## config.mk

```make
export PLATFORM = asap7
export DESIGN_NAME = dispatch_router
export DESIGN_NICKNAME = d
export VERILOG_FILES = /design/src/rtl/foxtrot_pkg.sv /design/src/rtl/fu_class_decode.sv /design/src/rtl/dispatch_router.sv
export SDC_FILE = /design/constraint.sdc
export NUM_CORES = 2
export LEC_CHECK = 0
export ABC_AREA = 1
export BUFFER_PORTS_ARGS = -buffer_cell BUFx2_ASAP7_75t_R
export CORE_MARGIN = 0.75
export CORE_UTILIZATION = 35
export CORNER = TC
export DETAILED_ROUTE_END_ITERATION = 8
export GPL_TIMING_DRIVEN = 1
export HOLD_SLACK_MARGIN = 12.0
export PLACE_DENSITY = 0.62
export SYNTH_ARGS = -nofsm -noshare
export SYNTH_HDL_FRONTEND = slang
export SYNTH_HIERARCHICAL = 1
export SYNTH_MINIMUM_KEEP_SIZE = 0
export SYNTH_SLANG_ARGS = --single-unit
```

## constraint.sdc

```tcl
# times in ps, capacitances in fF
create_clock -name clk -period 2320 [get_ports clk]
set_clock_uncertainty 15 [all_clocks]
set_input_delay 116 -clock clk [delete_from_list [all_inputs] [get_ports clk]]
set_output_delay 116 -clock clk [all_outputs]
set_load 2 [all_outputs]
```

## src/rtl/foxtrot_pkg.sv

```systemverilog
// foxtrot_pkg: shared dispatch entry type and FU class constants
package foxtrot_pkg;
  localparam int ID_W = 6;
  localparam int PRN_W = 6;
  localparam int OPS = 3;
  localparam int FUS = 4;
  localparam int CLS_W = 2;
  localparam logic [CLS_W-1:0] FU_LSU = 2'd0;
  localparam logic [CLS_W-1:0] FU_BRANCH = 2'd1;
  localparam logic [CLS_W-1:0] FU_ARITH = 2'd2;
  localparam logic [CLS_W-1:0] FU_MISC = 2'd3;
  typedef struct packed {
    logic [ID_W-1:0] inst_id;
    logic [31:0] raw_instr;
    logic [63:0] instr_pc;
    logic [OPS-1:0] prn_input_valid;
    logic [OPS-1:0] prn_input_ready;
    logic [OPS-1:0][PRN_W-1:0] prn_input;
    logic [OPS-1:0] prn_output_valid;
    logic [OPS-1:0][PRN_W-1:0] prn_output;
    logic [CLS_W-1:0] fu_class;
  } dispatch_entry_t;
endpackage

```

## src/rtl/fu_class_decode.sv

```systemverilog
// fu_class_decode: maps an instruction encoding to its functional-unit class
module fu_class_decode
  import foxtrot_pkg::*;
(
  input  logic [31:0]      raw_instr,
  output logic [CLS_W-1:0] fu_class
);
  logic [3:0] b;
  logic unused_bits;
  assign b = raw_instr[28:25];
  assign unused_bits = ^{raw_instr[31:29], raw_instr[24:0]};
  assign fu_class = (b[2] && !b[0]) ? FU_LSU :
                    (b[3:1] == 3'b101) ? FU_BRANCH :
                    (b[3:1] == 3'b100 || b[2:0] == 3'b101) ? FU_ARITH : FU_MISC;
endmodule

```

## src/rtl/dispatch_router.sv

```systemverilog
// dispatch_router: in-order dispatch FIFO with FU classification and operand wakeup
module dispatch_router
  import foxtrot_pkg::*;
#(
  parameter int INST_ID_BITS = ID_W,
  parameter int PRN_BITS = PRN_W,
  parameter int MAX_OPERANDS = OPS,
  parameter int FU_COUNT = FUS,
  parameter int DEPTH = 4
) (
  input  logic                    clk,
  input  logic                    rst,
  input  logic                    flush,
  input  logic                    in_valid,
  output logic                    in_ready,
  input  logic [INST_ID_BITS-1:0] in_inst_id,
  input  logic [31:0]             in_raw_instr,
  input  logic [63:0]             in_instr_pc,
  input  logic                    in_prn_input_valid [MAX_OPERANDS],
  input  logic                    in_prn_input_ready [MAX_OPERANDS],
  input  logic [PRN_BITS-1:0]     in_prn_input [MAX_OPERANDS],
  input  logic                    in_prn_output_valid [MAX_OPERANDS],
  input  logic [PRN_BITS-1:0]     in_prn_output [MAX_OPERANDS],
  input  logic                    set_prn_ready [FU_COUNT][MAX_OPERANDS],
  input  logic [PRN_BITS-1:0]     set_prn [FU_COUNT][MAX_OPERANDS],
  input  logic                    queue_ready [FU_COUNT],
  output logic                    inst_valid [FU_COUNT],
  output logic [INST_ID_BITS-1:0] inst_id,
  output logic [31:0]             raw_instr,
  output logic [63:0]             instr_pc,
  output logic                    prn_input_valid [MAX_OPERANDS],
  output logic                    prn_input_ready [MAX_OPERANDS],
  output logic [PRN_BITS-1:0]     prn_input [MAX_OPERANDS],
  output logic                    prn_output_valid [MAX_OPERANDS],
  output logic [PRN_BITS-1:0]     prn_output [MAX_OPERANDS]
);
  localparam int PW = $clog2(DEPTH);
  dispatch_entry_t mem [DEPTH];
  dispatch_entry_t in_entry, hd;
  logic [PW-1:0] head, tail;
  logic [PW:0] count;
  logic [CLS_W-1:0] in_class;
  logic head_valid, push, pop;
  function automatic logic hit(input logic [PRN_BITS-1:0] p);
    hit = 1'b0;
    for (int f = 0; f < FU_COUNT; f++)
      for (int j = 0; j < MAX_OPERANDS; j++)
        hit |= set_prn_ready[f][j] && set_prn[f][j] == p;
  endfunction
  fu_class_decode u_dec (.raw_instr(in_raw_instr), .fu_class(in_class));
  // incoming entry, with operands already woken by this cycle's broadcasts
  always_comb begin
    in_entry = '0;
    in_entry.inst_id = in_inst_id;
    in_entry.raw_instr = in_raw_instr;
    in_entry.instr_pc = in_instr_pc;
    in_entry.fu_class = in_class;
    for (int i = 0; i < MAX_OPERANDS; i++) begin
      in_entry.prn_input_valid[i] = in_prn_input_valid[i];
      in_entry.prn_input_ready[i] = in_prn_input_ready[i] | (in_prn_input_valid[i] & hit(in_prn_input[i]));
      in_entry.prn_input[i] = in_prn_input[i];
      in_entry.prn_output_valid[i] = in_prn_output_valid[i];
      in_entry.prn_output[i] = in_prn_output[i];
    end
  end
  // head presentation and handshake; ready bits include same-cycle wakeups
  always_comb begin
    hd = mem[head];
    head_valid = |count;
    in_ready = !count[PW];
    push = in_valid && in_ready && !flush;
    pop = head_valid && queue_ready[hd.fu_class] && !flush;
    for (int k = 0; k < FU_COUNT; k++)
      inst_valid[k] = head_valid && hd.fu_class == CLS_W'(k) && queue_ready[k] && !flush;
    inst_id = hd.inst_id;
    raw_instr = hd.raw_instr;
    instr_pc = hd.instr_pc;
    for (int i = 0; i < MAX_OPERANDS; i++) begin
      prn_input_valid[i] = hd.prn_input_valid[i];
      prn_input_ready[i] = hd.prn_input_ready[i] | (hd.prn_input_valid[i] & hit(hd.prn_input[i]));
      prn_input[i] = hd.prn_input[i];
      prn_output_valid[i] = hd.prn_output_valid[i];
      prn_output[i] = hd.prn_output[i];
    end
  end
  // FIFO pointers, occupancy, storage and sticky operand wakeup
  always_ff @(posedge clk or posedge rst) begin
    if (rst) begin
      head <= '0;
      tail <= '0;
      count <= '0;
      for (int e = 0; e < DEPTH; e++) mem[e] <= '0;
    end else if (flush) begin
      head <= '0;
      tail <= '0;
      count <= '0;
    end else begin
      for (int e = 0; e < DEPTH; e++)
        for (int i = 0; i < MAX_OPERANDS; i++)
          if (mem[e].prn_input_valid[i] && hit(mem[e].prn_input[i])) mem[e].prn_input_ready[i] <= 1'b1;
      if (push) mem[tail] <= in_entry;
      if (push) tail <= tail + 1'b1;
      if (pop) head <= head + 1'b1;
      count <= count + {{PW{1'b0}}, push} - {{PW{1'b0}}, pop};
    end
  end
endmodule

```

Word level (Yosys, flattened, before mapping):

Cells that the tools add are included.

* register bits: 603
* output and inout port bits: 152

* add/sub/neg operators: 4
* $lt $le $gt $ge: 4
* equality and inequality tests: 222
* multiplexer cells: 42
* bitwise logic cells: 214
* reductions and logical operators: 255

Operator list (number)
* $eq A6 B6 Y1: 216
* $bwmux W596: 1
* $mux W491: 1
* $mux W149: 3
* $bmux W149 S2: 1
* $demux W149 S2: 1
* $logic_and A1 B1 Y1: 246
* $or A1 B1 Y1: 204
* $mux W1: 27
* $mux W2: 6
* $eq A3 B3 Y1 const B: 3
* $ge A3 B3 Y1 const B: 3
* $not A2 Y3: 3
* $and A1 B1 Y1: 6
* $add A2 B1 Y2 const B: 2
* $eq A2 B2 Y1 const B: 2
* $reduce_bool A2 Y1: 2
* $add A3 B1 Y3: 1
* $logic_not A1 Y1: 3
* $lt A3 B1 Y1 const B: 1
* $mux W3: 1
* $reduce_or A3 Y1: 1
* $sub A3 B1 Y3: 1
* $bmux W1 S2: 1
* 5 further kinds: 5

Logic depth before layout (Yosys ltp):

* depth in word-level cells: 19
* mapped depth: 15

Modules after synthesis:

Netlist, hierarchy kept.

Modules (own cells, without submodules)
* dispatch_router: times used 1, cells an instance 6047, area each 786.358 um2, seq. area each 228.585 um2
* fu_class_decode: times used 1, cells an instance 7, area each 0.685 um2, seq. area each 0.000 um2

Least setup slack after synthesis:

No wires, ideal clock.

* kind: input -> output
* from: in set_prn[35] (netlist bit)
* to: out prn_input_ready[1] (netlist bit)
* arrival: 361.0 ps
* data required time: 2189.0 ps
* path slack: 1828.0 ps
* cell stages on the path: 10
* path through: BUFx2 BUFx2 INVx1 XOR2x2 NAND3x1 NOR2x1 NOR2x1 NAND3x1 OAI21x1 NAND2x2

RTL lines
* start, declared: line dispatch_router.sv:25 `input logic [PRN_BITS-1:0] set_prn [FU_COUNT][MAX_OPERANDS],`
* end, declared: line dispatch_router.sv:32 `output logic prn_input_ready [MAX_OPERANDS],`

Final worst setup path:

* from: reg head[0]
* to: out instr_pc[15]

* cells in the longest elaborated chain, start to end: 4

Ends and longest elaborated chain
* start, declared: line dispatch_router.sv:40 `logic [PW-1:0] head, tail;`
* start signal, assigned: line dispatch_router.sv:103 `if (pop) head <= head + 1'b1;`
* $not A2 Y3 (implied by the code): line dispatch_router.sv:68 `hd = mem[head];`
* $bmux W149 S2: line dispatch_router.sv:68
* $mux W149 (implied by the code) (2 in a row): line dispatch_router.sv:68
* end, declared: line dispatch_router.sv:30 `output logic [63:0] instr_pc,`

No other way between the ends. The select of a mux whose other input is x is not followed.

==> summary.md <==
| Metric | Value |
|---|---|
| Diodes inserted | `0` |
| Gate Count Post-Synth | `6054` |
| Clock Path Buffers | `3` |
| Area contributors post-synth | `DFFASRHQNx1, AO21x1, XOR2x2` |
| CP max-delay cell | `BUFx3` |
| Min Tclk post-route | `845 ps` |
| CTS sink count | `603` |
| WS Path Type | `reg2out` |
| Cell area after layout | `843 sq um` |
| Routed Antenna Nets | `0` |
| Placed instance area | `823 sq um` |
| Delay-heaviest family, CP | `buffers and inverters` |
| Area Overhead vs Synth | `7.07%` |
| Largest net degree at the start of global routing | `121` |
| Most common cell after layout, fill and taps aside | `AO21x1` |
| Detailed-route wire length | `28000 um` |
| Critical path cell sequence | `BUFx6f, BUFx6f, BUFx3, BUFx6f, AO21x1, AO21x1, NAND2x1, BUFx2` |
| Boundary pin count | `391` |
| Gr usage total | `13.5%` |
| Mapped Avg Cell Area | `0.130 sq um` |
| Via Count | `62819` |
| Cts bufs inserted | `34` |
| Most frequent cells in the layout | `AO21x1, NOR2x1, DFFASRHQNx1, TIEHIx1, NAND2x1` |
| Post-cts hold buffer count | `0` |
| Clock slew at reported path FFs | `19 ps` |
| Slew Limit Fails | `0` |
| Clock root buffer | `BUFx16f` |
| WL per Instance | `3.94 um` |
| Port bufs | `390` |
| Critical Path Fanout Max | `99` |
| TNS Setup | `0 ps` |
| Pleak | `573 nW` |
| Crit start category | `register` |
| Crit. End Element | `output port` |
| Worst vdd rail ir drop | `1.04 mV` |
| DRT Pass-1 Iters | `7` |
| R2R Setup Slk | `1703 ps` |
| Core Area | `2240 sq um` |
| DR vias/cell | `8.85` |
| Core Util, Final | `37.6%` |
| H-tree depth | `2` |
| YS warnings | `33` |
| Rel. slew slack | `4.03%` |
| Post-DP HPWL | `18300 um` |
| Gpl congestion | `0.666` |
| NumNets Final | `6876` |
| Share of layout cells above drive strength 1 | `25.9%` |
| Hold Fails Final Rpt | `0` |
| Worst path buffer plus inverter count | `5` |
| Status | `completed` |
| CTS tree | `done` |
| Crit share post-route | `36.4%` |
| Crit-path max cell delay | `109 ps` |
| Yosys top cell area share | `29.0%` |
| Die Area | `2390 sq um` |
| Fmax | `1.18 GHz` |
| DR DRC count | `0` |
| Clock Latency Late Sink | `99 ps` |
| Worst hold path type | `in2async` |
| Register bit count reported by yosys | `603` |
| Synth area leader | `DFFASRHQNx1` |
| Critical path's most frequent cell | `BUFx6f` |
| Top_reg_cell synth | `DFFASRHQNx1` |
| CTS resizes | `0` |
| P per Cell Area | `2890 nW/um^2` |
| Vias in the first global route | `52633` |
| Post-CTS Setup Inserts | `0` |
| DRT iter0 DRCs | `1540` |
| First-pass GRT wire length | `37800 um` |
| Register-to-Register Path Depth | `14` |
| Netlist Area Pre-Place | `787 sq um` |
| Fillers | `10671` |
| Total gr overflow | `0` |
| Async S/R FF share, synth | `100%` |
| Max-cap viol count | `0` |
| Die Span X | `48.9 um` |
| RSZ-0062 raised after global routing | `no` |
| Finish-stage setup viols | `0` |
| Rows | `175` |
| Stages on worst setup path | `8` |
| Seq/Total Area, Yosys | `29.0%` |
| Die Height | `48.9 um` |
| WP data arrival | `714 ps` |
| Initial Util | `35.1%` |
| Worst EP required | `2189 ps` |
| Worst-Margin Slew | `307 ps` |
| Post-synth cell types | `40` |
[power breakdown]
group	internal, mW	switching (mW)	leakage (nW)
Clock	0.159	0.118	27.9
Sequential	0.523	0.186	110
Combinational	0.732	0.721	435
[state kept, by name (all words and copies together) (netlist names)]
name	cells
count	3
head	2
mem	596
tail	2
[per-stage QoR]
stage          hold slack [ps]  setup slack, ps  power (mW)  cells
3_3_place_gp              51.7             1592        2.13   7035
6_report                  33.5             1475        2.44   7096
5_1_grt                   27.9             1467        2.51   7096
2_1_floorplan             50.3              501        1.93   6656
3_5_place_dp              52.1             1593        2.14   7035
4_1_cts                   21.0             1485        2.42   7093
[kinds of logic after synthesis]
family,synth area share (%)
AND/OR/NAND/NOR,23.1
AO/OA/AOI/OAI,23.7
XOR/XNOR,17.2
buffers and inverters,6.90
flip-flops,29.0
adder cells (fa/ha/maj),0.0259
other,0.00556
[layer usage]
metal / vias to the layer above / track usage (%) / wire length [um]
M5: 55 / 4.52 / 1560
M1: 20569 / - / -
M3: 6150 / 25.1 / 12300
M4: 979 / 7.03 / 4840
M7: - / 0.0323 / 9
M6: 6 / 0.271 / 103
M2: 35060 / 29.9 / 9120
[path summary, 6_finish.rpt]
kind	start	end
max in group asynchronous	rst	mem[283]
hold reg to reg	mem[190]	mem[190]
hold / removal	rst	mem[379]
setup reg to reg	head[1]	count[1]
setup / recovery	head[0]	instr_pc[15]
min in group clk	in_instr_pc[2]	mem[347]
[layout make-up]
class | instances | area [sq um] | area share, %
clock inverters | 10 | 2.19 | 0.260
clock buffers | 48 | 16.2 | 1.92
multi-input cells | 4647 | 504 | 59.8
flip-flops and latches | 603 | 229 | 27.1
well taps | 438 | 12.8 | 1.52
repair buffers | 526 | 42.5 | 5.04
inverters | 221 | 9.97 | 1.18
tie cells | 603 | 26.4 | 3.13
[synthesized netlist by cell type, types with 41 or more instances]
| library cell | n |
|---|---|
| AND2x2 | 54 |
| AND3x1 | 48 |
| AND4x1 | 126 |
| AO21x1 | 1149 |
| AO22x1 | 74 |
| AOI21x1 | 113 |
| AOI22x1 | 58 |
| BUFx2 | 558 |
| DFFASRHQNx1 | 603 |
| INVx1 | 216 |
| NAND2x1 | 532 |
| NAND3x1 | 73 |
| NOR2x1 | 919 |
| NOR3x1 | 41 |
| OA211x2 | 49 |
| OA21x2 | 144 |
| OAI21x1 | 264 |
| OR3x1 | 48 |
| OR4x1 | 42 |
| XNOR2x2 | 329 |
| XOR2x2 | 512 |
Note: power is estimated with default switching activity, not from simulation.
